`src/rtl/axis_frame_fifo_arbiter.sv`:
```
// axis_frame_fifo_arbiter
// Frame-granular round-robin arbiter feeding one axis_frame_fifo write port.
// A grant is held from the first beat of a frame to its tlast beat, so frames
// from different sources never interleave. FIFO drop_frame pulses are
// attributed to the granted source and counted once per frame (saturating).
//
// Optional build macro: ARB_WATCHDOG_EN adds a stall watchdog that closes a
// frame whose source stops sending (ABORT drives a tlast/tuser beat).
//
// state   | meaning
// --------+--------------------------------------------------------------
// IDLE    | no grant; wait for any source tvalid
// ARB     | one cycle: pick next requester after last_grant (round robin)
// ACTIVE  | granted source passed through combinationally to the FIFO
// ABORT   | watchdog build only: emit tdata=0/tlast/tuser beat, then IDLE

module axis_frame_fifo_arbiter #(
  parameter int PORTS      = 4,
  parameter int DATA_WIDTH = 8,
  parameter int TIMEOUT    = 16
) (
  input  logic                          clk,
  input  logic                          rst_n,
  input  logic [PORTS*DATA_WIDTH-1:0]   input_axis_tdata,
  input  logic [PORTS-1:0]              input_axis_tvalid,
  output logic [PORTS-1:0]              input_axis_tready,
  input  logic [PORTS-1:0]              input_axis_tlast,
  input  logic [PORTS-1:0]              input_axis_tuser,
  output logic [DATA_WIDTH-1:0]         output_axis_tdata,
  output logic                          output_axis_tvalid,
  input  logic                          output_axis_tready,
  output logic                          output_axis_tlast,
  output logic                          output_axis_tuser,
  input  logic                          fifo_drop_frame,
  output logic                          grant_valid,
  output logic [$clog2(PORTS)-1:0]      grant_index,
  output logic [15:0]                   drop_count,
  output logic [$clog2(PORTS)-1:0]      drop_port
);

  localparam int IW = $clog2(PORTS);

`ifdef ARB_WATCHDOG_EN
  typedef enum logic [1:0] {ST_IDLE, ST_ARB, ST_ACTIVE, ST_ABORT} state_t;
  localparam int WW = $clog2(TIMEOUT + 1);
  logic [WW-1:0] r_wd_cnt;
`else
  typedef enum logic [1:0] {ST_IDLE, ST_ARB, ST_ACTIVE} state_t;
`endif

  state_t                r_state;
  state_t                w_state_nxt;
  logic [IW-1:0]         r_last_grant;
  logic [IW-1:0]         r_grant_index;
  logic                  r_grant_valid;
  logic                  r_dropped;
  logic [15:0]           r_drop_count;
  logic [IW-1:0]         r_drop_port;

  logic                  w_found;
  logic [IW-1:0]         w_pick;
  logic [IW-1:0]         w_idx;
  logic [DATA_WIDTH-1:0] w_src_data;
  logic                  w_src_valid;
  logic                  w_src_last;
  logic                  w_src_user;
  logic                  w_grant_load;
  logic                  w_frame_end;

  // Round-robin search: first requester starting at last_grant+1, wrapping.
  always_comb begin
    w_found = 1'b0;
    w_pick  = '0;
    w_idx   = '0;
    for (int k = 1; k <= PORTS; k++) begin
      w_idx = IW'((int'(r_last_grant) + k) % PORTS);
      if (!w_found && input_axis_tvalid[w_idx]) begin
        w_found = 1'b1;
        w_pick  = w_idx;
      end
    end
  end

  // Select the granted source's stream signals.
  always_comb begin
    w_src_data  = input_axis_tdata[int'(r_grant_index)*DATA_WIDTH +: DATA_WIDTH];
    w_src_valid = input_axis_tvalid[r_grant_index];
    w_src_last  = input_axis_tlast[r_grant_index];
    w_src_user  = input_axis_tuser[r_grant_index];
  end

  // FSM state register.
  always_ff @(posedge clk or negedge rst_n) begin
    if (!rst_n) r_state <= ST_IDLE;
    else        r_state <= w_state_nxt;
  end

  // FSM next state and data-path outputs; only ACTIVE opens the pass-through.
  always_comb begin
    w_state_nxt        = r_state;
    input_axis_tready  = '0;
    output_axis_tdata  = '0;
    output_axis_tvalid = 1'b0;
    output_axis_tlast  = 1'b0;
    output_axis_tuser  = 1'b0;
    w_grant_load       = 1'b0;
    w_frame_end        = 1'b0;
    case (r_state)
      ST_IDLE: begin
        if (|input_axis_tvalid) w_state_nxt = ST_ARB;
      end
      ST_ARB: begin
        if (w_found) begin
          w_state_nxt  = ST_ACTIVE;
          w_grant_load = 1'b1;
        end else begin
          w_state_nxt = ST_IDLE;
        end
      end
      ST_ACTIVE: begin
        output_axis_tdata                = w_src_data;
        output_axis_tvalid               = w_src_valid;
        output_axis_tlast                = w_src_last;
        output_axis_tuser                = w_src_user;
        input_axis_tready[r_grant_index] = output_axis_tready;
        if (w_src_valid && output_axis_tready && w_src_last) begin
          w_state_nxt = ST_IDLE;
          w_frame_end = 1'b1;
        end
`ifdef ARB_WATCHDOG_EN
        else if (!w_src_valid && (r_wd_cnt == '0)) begin
          w_state_nxt = ST_ABORT;
        end
`endif
      end
`ifdef ARB_WATCHDOG_EN
      ST_ABORT: begin
        output_axis_tvalid = 1'b1;
        output_axis_tlast  = 1'b1;
        output_axis_tuser  = 1'b1;
        if (output_axis_tready) begin
          w_state_nxt = ST_IDLE;
          w_frame_end = 1'b1;
        end
      end
`endif
      default: w_state_nxt = ST_IDLE;
    endcase
  end

  // Grant bookkeeping: load on arbitration, release and remember at frame end.
  always_ff @(posedge clk or negedge rst_n) begin
    if (!rst_n) begin
      r_grant_valid <= 1'b0;
      r_grant_index <= '0;
      r_last_grant  <= IW'(PORTS - 1);
    end else if (w_grant_load) begin
      r_grant_valid <= 1'b1;
      r_grant_index <= w_pick;
    end else if (w_frame_end) begin
      r_grant_valid <= 1'b0;
      r_last_grant  <= r_grant_index;
    end
  end

  // Drop attribution: first drop pulse of each grant counts, saturating.
  always_ff @(posedge clk or negedge rst_n) begin
    if (!rst_n) begin
      r_dropped    <= 1'b0;
      r_drop_count <= '0;
      r_drop_port  <= '0;
    end else if (w_grant_load) begin
      r_dropped <= 1'b0;
    end else if (fifo_drop_frame && r_grant_valid && !r_dropped) begin
      r_dropped   <= 1'b1;
      r_drop_port <= r_grant_index;
      if (r_drop_count != 16'hFFFF) r_drop_count <= r_drop_count + 16'd1;
    end
  end

`ifdef ARB_WATCHDOG_EN
  // Stall watchdog: down-counter reloaded on grant and on every source beat.
  always_ff @(posedge clk or negedge rst_n) begin
    if (!rst_n) begin
      r_wd_cnt <= WW'(TIMEOUT - 1);
    end else if (w_grant_load || ((r_state == ST_ACTIVE) && w_src_valid)) begin
      r_wd_cnt <= WW'(TIMEOUT - 1);
    end else if ((r_state == ST_ACTIVE) && (r_wd_cnt != '0)) begin
      r_wd_cnt <= r_wd_cnt - WW'(1);
    end
  end
`endif

  assign grant_valid = r_grant_valid;
  assign grant_index = r_grant_index;
  assign drop_count  = r_drop_count;
  assign drop_port   = r_drop_port;

endmodule

```
`config.mk`:
```
export PLATFORM = asap7
export DESIGN_NAME = axis_frame_fifo_arbiter
export DESIGN_NICKNAME = d
export VERILOG_FILES = /design/src/rtl/axis_frame_fifo_arbiter.sv
export SDC_FILE = /design/constraint.sdc
export NUM_CORES = 1
export LEC_CHECK = 0
export ABC_AREA = 0
export BUFFER_PORTS_ARGS = -buffer_cell BUFx2_ASAP7_75t_R
export CORE_ASPECT_RATIO = 0.6
export CORE_MARGIN = 1.2
export CORE_UTILIZATION = 50
export CORNER = TC
export DETAILED_ROUTE_END_ITERATION = 16
export HOLD_SLACK_MARGIN = 5.0
export PLACE_DENSITY = 0.82
export SLEW_MARGIN = 10
export SYNTH_ARGS = -nofsm -noshare
export SYNTH_HDL_FRONTEND = slang
export SYNTH_SLANG_ARGS = --single-unit
```
`constraint.sdc`:
```
# times in ps, capacitances in fF
create_clock -name clk -period 330 [get_ports clk]
set_input_delay 33 -clock clk [delete_from_list [all_inputs] [get_ports clk]]
set_output_delay 33 -clock clk [all_outputs]
set_load 2 [all_outputs]
```
==> out/qor.csv, run 1 <==
stage,metric,value,unit
outcome,status,"finished, final reports clean",
timing,Rel. slew slack,0.6325,
timing,Final period util,0.9767,
detailed_routing,DR pass1 iterations,4,
timing,Setup-failing EPs final,0,
setup_path,Setup crit start kind,flip-flop,
grt,GR Overflow Total,0,
setup_path,WS Path Type,flip-flop to flip-flop,
layout,most frequent cells in the layout,"80 x BUFx2, 36 x INVx1, 26 x DFFASRHQNx1, 26 x TIEHIx1",
place,GPL Wtd Cong,0.5356,
setup_path,crit-path most repeated cell,OR4x1,
detailed_routing,initial DRC count,27,
layout,"most common cell after layout, fill and taps aside",BUFx2,
die,Die Height,8.068,µm
layout,ANT cells,0,
timing,smallest hold slack,11.46,ps
setup_path,crit-path max FO,5,
timing,Slew @ Worst Pin,117.6,ps
logic_synthesis,"Cell Area, Synth",26.77,µm²
grt,largest net degree at the start of global routing,27,
logic_synthesis,Syn Inst Count,215,
detailed_routing,DR DRC count,0,
setup_path,CP Buf/Inv Count,0,
setup_path,CP required,364,ps
timing,Fin. Hold Viols,0,
place,DP Area,35.18,µm²
cts,CTS Buf Count,3,
timing,f_max,3103,MHz
grt,first-pass GRT wire length,1.045,mm
cts,clock buffer depth,2,
logic_synthesis,post-synthesis cell type count,21,
layout,Area growth syn-to-layout,38.73,%
die,IO Pins,84,
detailed_routing,Avg WL per Cell,1.781,µm
cts,H-tree depth,1,
power_and_ir_drop,VDD IR max,0.006961,V
place,hpwl dp,505.2,µm
timing,RSZ-0062 raised after global routing,true,
setup_path,critical path's top delay family,simple AND/OR/NAND/NOR gates,
power_and_ir_drop,Leak Pwr,28.63,nW
power_and_ir_drop,PwrDens,17320,nW/µm²
logic_synthesis,Syn Area/Cell,0.1245,µm²
grt,All-Layer GR Usage,0.08339,
cts,clock tree root buffer cell,BUFx2,
cts,clk sinks,26,
cts,CTS tree,done,
timing,Tmin final,322.3,ps
layout,final net count,383,
setup_path,Crit path largest cell delay,73,ps
timing,Max Slew Vio Count,0,
detailed_routing,Via density,6.396,
grt,number of global-route vias before repair,2318,
detailed_routing,Vias,2392,
setup_path,"Arr. time, crit path",356,ps
layout,fillcell total,300,
timing,Final Skew,5.410,ps
layout,post-route cell area,37.14,µm²
logic_synthesis,Synth warnings,1,
cts,Worst-path clk slew,45,ps
detailed_routing,Post-DRT Antenna Nets,0,
timing,Setup TNS,0,ps
place,buffers added on ports,83,
die,FP Rows,20,
cts,clock latency on the worst-skew pair,52,ps
hold_path,hold crit path type,primary input to flip-flop,
flow_run,Max Cap Viol,0,
setup_path,CP endpoint kind,flip-flop,
die,Core ar.,50.74,µm²
layout,fin util,0.7319,
die,DIE AREA,95.57,µm²
die,Die X,11.85,µm
setup_path,"Max stage delay cell, worst path",DFFASRHQNx1,
setup_path,crit-path cells,OR4x1 -> OR4x1 -> OR4x1 -> OR5x1 -> XNOR2x1,
detailed_routing,Total Wirelength,666,µm
logic_synthesis,register area share after synthesis,0.3682,
layout,share of cells above drive strength 1,0.5120,
logic_synthesis,#FFs+latches synth,26,
die,initial core utilization,0.5276,
==> synthesized netlist by cell type <==
cell | count | area [µm²]
AO21x1 | 22 | 1.925
AOI21x1 | 1 | 0.1166
OAI21x1 | 5 | 0.5832
BUFx2 | 9 | 0.6561
XNOR2x2 | 10 | 1.604
AND4x1 | 4 | 0.4082
OR3x1 | 14 | 1.225
OR5x1 | 4 | 0.4666
NOR3x1 | 2 | 0.3208
AND2x2 | 24 | 2.100
INVx1 | 36 | 1.575
NOR2x1 | 2 | 0.1750
DFFASRHQNx1 | 26 | 9.856
TIEHIx1 | 1 | 0.04374
OR4x1 | 9 | 0.9185
XNOR2x1 | 2 | 0.3499
OR2x2 | 10 | 0.8748
OA211x2 | 17 | 1.983
NAND2x1 | 7 | 0.6124
AND3x1 | 3 | 0.2624
OA21x2 | 7 | 0.7144
==> what timing repair did <==
action | in CTS | in global routing
hold buffers | 1 | 1
setup buffers | 3 | 0
resized for setup | 2 | 23
pin swaps | 0 | 5
endpoints found under the setup margin | 9 | 10
gates cloned | 1 | 2
endpoints found under the hold margin | 24 | 3
==> registers in the layout, summed over array words and instances, names as in the netlist <==
signal        flops
drop_count       16
drop_port         2
grant_index       2
grant_valid       1
r_dropped         1
r_last_grant      2
r_state           2
==> final cells by class <==
type / count / area (µm²) / share of cell area
Inverter: 36 / 1.575 / 0.04240
Sequential cell: 26 / 9.856 / 0.2654
Timing Repair Buffer: 99 / 8.354 / 0.2250
Clock buffer: 3 / 0.2187 / 0.005889
Multi-Input combinational cell: 143 / 14.76 / 0.3973
Clock inverter: 1 / 0.07290 / 0.001963
Tie cell: 26 / 1.137 / 0.03062
Tap cell: 40 / 1.166 / 0.03141
==> layer usage <==
layer | vias to the layer above | wire [µm] | track usage
M4 | 64 | 90 | 0.03658
M3 | 202 | 276 | 0.1400
M2 | 1193 | 238 | 0.1965
M6 | 0 | 0 | 0
M1 | 933 | - | -
M5 | 0 | 60 | 0.04214
M7 | - | 0 | 0
==> report_power, final <==
| group | switching, mW | internal [mW] |
|---|---|---|
| Clock | 0.0286 | 0.0108 |
| Combinational | 0.195 | 0.240 |
| Sequential | 0.0279 | 0.141 |
==> final timing paths <==
check | cells after the start | from | to | slack, ps
min in group asynchronous | 3 | rst_n | drop_count[6] | 19
max in group asynchronous | 3 | rst_n | r_last_grant[0] | 246
worst max-delay path | 5 | drop_count[2] | drop_count[11] | 8
worst min-delay path | 3 | fifo_drop_frame | r_dropped | 11
worst min register to register | 1 | grant_valid | grant_valid | 59
worst max register to register | 5 | drop_count[2] | drop_count[11] | 8
==> worst reg2reg max path, stage by stage, from the launching register on <==
cell	delay, ps
DFFASRHQNx1	73
OR4x1	52
OR4x1	54
OR4x1	55
OR5x1	57
XNOR2x1	14
==> metrics by stage <==
stage / std cells / power (mW) / setup WS (ps)
5_1_grt: 374 / 0.6718 / -2.552
3_3_place_gp: 362 / 0.5534 / 22.85
6_report: 374 / 0.6430 / 7.694
3_5_place_dp: 362 / 0.5567 / 16.66
2_1_floorplan: 240 / 0.4587 / 14.58
4_1_cts: 371 / 0.6108 / 2.109
==> cell families (layout without fill, tap and decap cells) <==
logic type,after synthesis,in the layout,synth area share
simple gates,79,79,0.2751
compound gates,52,52,0.1988
buf+inv,45,139,0.08333
flops,26,26,0.3682
xor+xnor,12,12,0.07298
other cells,1,26,0.001634
Power figures use the tool's default switching activity.
==> inputs of run 2 (changes only) <==
CORE_UTILIZATION = 54   (was 50)
GPL_TIMING_DRIVEN = 1   (was unset)
PLACE_DENSITY = 0.87   (was 0.82)
clock period = 400 ps   (was 330 ps; I/O delays follow)
==> out/qor.csv, run 2 (synthesis gave the netlist of run 1 again) <==
stage,metric,value,unit
die,Die Height,7.853,µm
layout,share of cells above drive strength 1,0.4922,
layout,most frequent cells in the layout,"87 x BUFx2, 36 x INVx1, 26 x DFFASRHQNx1, 26 x TIEHIx1, 24 x AND2x2",
die,FP Rows,19,
place,buffers added on ports,83,
outcome,status,"finished, final reports clean",
setup_path,crit-path cells,INVx1 -> AO21x1 -> OR2x2 -> OA211x2 -> BUFx2,
die,Die X,11.49,µm
layout,flip-flop count of the largest register after layout,16,
timing,Tmin final,347.6,ps
die,DIE AREA,90.22,µm²
grt,number of global-route vias before repair,2091,
layout,final net count,370,
hold_path,hold crit path type,primary input to asynchronous set/reset pin,
layout,"most common cell after layout, fill and taps aside",BUFx2,
setup_path,reg2reg setup slack,70,ps
cts,clock buffer depth,2,
cts,H-tree depth,1,
detailed_routing,Post-DRT Antenna Nets,0,
cts,Worst-path clk slew,45,ps
power_and_ir_drop,Leak Pwr,24.76,nW
timing,Setup TNS,0,ps
cts,CTS tree,done,
grt,largest net degree at the start of global routing,29,
die,IO Pins,84,
cts,clk sinks,26,
die,initial core utilization,0.5786,
die,Core ar.,46.26,µm²
setup_path,Setup crit start kind,flip-flop,
setup_path,CP endpoint kind,primary output,
timing,Max Slew Vio Count,0,
detailed_routing,Avg WL per Cell,1.699,µm
cts,clock latency on the worst-skew pair,52,ps
power_and_ir_drop,PwrDens,13590,nW/µm²
detailed_routing,Via density,6.490,
cts,CTS Buf Count,3,
timing,Setup-failing EPs final,0,
setup_path,WS Path Type,flip-flop to primary output,
detailed_routing,Total Wirelength,610,µm
setup_path,Crit path largest cell delay,67,ps
layout,fin util,0.7545,
place,hpwl dp,508.8,µm
setup_path,"Max stage delay cell, worst path",DFFASRHQNx1,
flow_run,Max Cap Viol,0,
grt,All-Layer GR Usage,0.07993,
setup_path,"Arr. time, crit path",308,ps
timing,smallest hold slack,8.494,ps
power_and_ir_drop,VDD IR max,0.005355,V
cts,clock tree root buffer cell,BUFx2,
setup_path,CP required,360,ps
timing,RSZ-0062 raised after global routing,false,
grt,GR Overflow Total,0,
setup_path,crit-path max FO,24,
detailed_routing,DR DRC count,0,
timing,Fin. Hold Viols,0,
layout,Area growth syn-to-layout,30.39,%
timing,Rel. slew slack,0.5158,
layout,fillcell total,281,
timing,f_max,2877,MHz
grt,first-pass GRT wire length,943,µm
timing,Final period util,0.8691,
detailed_routing,DR pass1 iterations,3,
place,GPL Wtd Cong,0.5467,
timing,Final Skew,5.152,ps
timing,Slew @ Worst Pin,154.9,ps
detailed_routing,Vias,2330,
detailed_routing,initial DRC count,98,
layout,ANT cells,0,
==> run 2: cell types whose count changed in the layout (fill, tap and decap cells not counted), sizes merged <==
cell	delta
BUF	-13
==> run 2: stage by stage <==
stage	area (µm²)	setup slack [ps]	cells	total power, mW
6_report	34.90	52.36	359	0.4743
5_1_grt	34.90	38.68	359	0.4949
4_1_cts	34.90	53.01	359	0.4755
3_5_place_dp	34.54	70.85	354	0.4452
3_3_place_gp	34.54	78.17	354	0.4419
2_1_floorplan	27.86	84.58	240	0.3784
==> run 2: final cells by class <==
type	count	area (µm²)	area share
Clock buffer	3	0.2187	0.006266
Clock inverter	1	0.07290	0.002089
Inverter	36	1.575	0.04511
Multi-Input combinational cell	143	14.64	0.4194
Sequential cell	26	9.856	0.2824
Tap cell	38	1.108	0.03175
Tie cell	26	1.137	0.03258
Timing Repair Buffer	86	6.299	0.1805
==> run 2: what timing repair did <==
item	in CTS	in global routing
endpoints found under the hold margin	24	0
hold buffers	1	0
setup buffers	0	0
gates resized for setup	0	0
==> run 2: worst max-delay path, delay by kind of cell (launching register included) <==
family          cells  cell delay, ps
buf+inv             2              83
compound gates      2              77
flops               1              67
simple gates        1              23
==> run 2: per-layer routing <==
metal | vias to the layer above | global-route usage | routed length, µm
M2 | 1166 | 0.1895 | 216
M4 | 66 | 0.03226 | 78
M6 | 0 | 0 | 0
M1 | 907 | - | -
M7 | - | 0 | 0
M5 | 0 | 0.03367 | 70
M3 | 191 | 0.1394 | 243
==> run 2: path summary, 6_finish.rpt <==
path,startpoint,end,depth (start not counted)
max reg2reg,drop_count[0],drop_count[11],5
max in group asynchronous,rst_n,r_last_grant[1],2
min reg2reg,drop_count[15],drop_count[15],1
min in group clk,fifo_drop_frame,r_dropped,3
min,rst_n,drop_count[7],2
max,grant_index[1],output_axis_tdata[3],5
==> run 2: report_power, final <==
part,leakage (nW),internal (mW),switching [mW],total (mW)
Sequential,4.75,0.116,0.0279,0.144
Clock,0.281,0.00891,0.0239,0.0328
Combinational,19.7,0.155,0.142,0.297
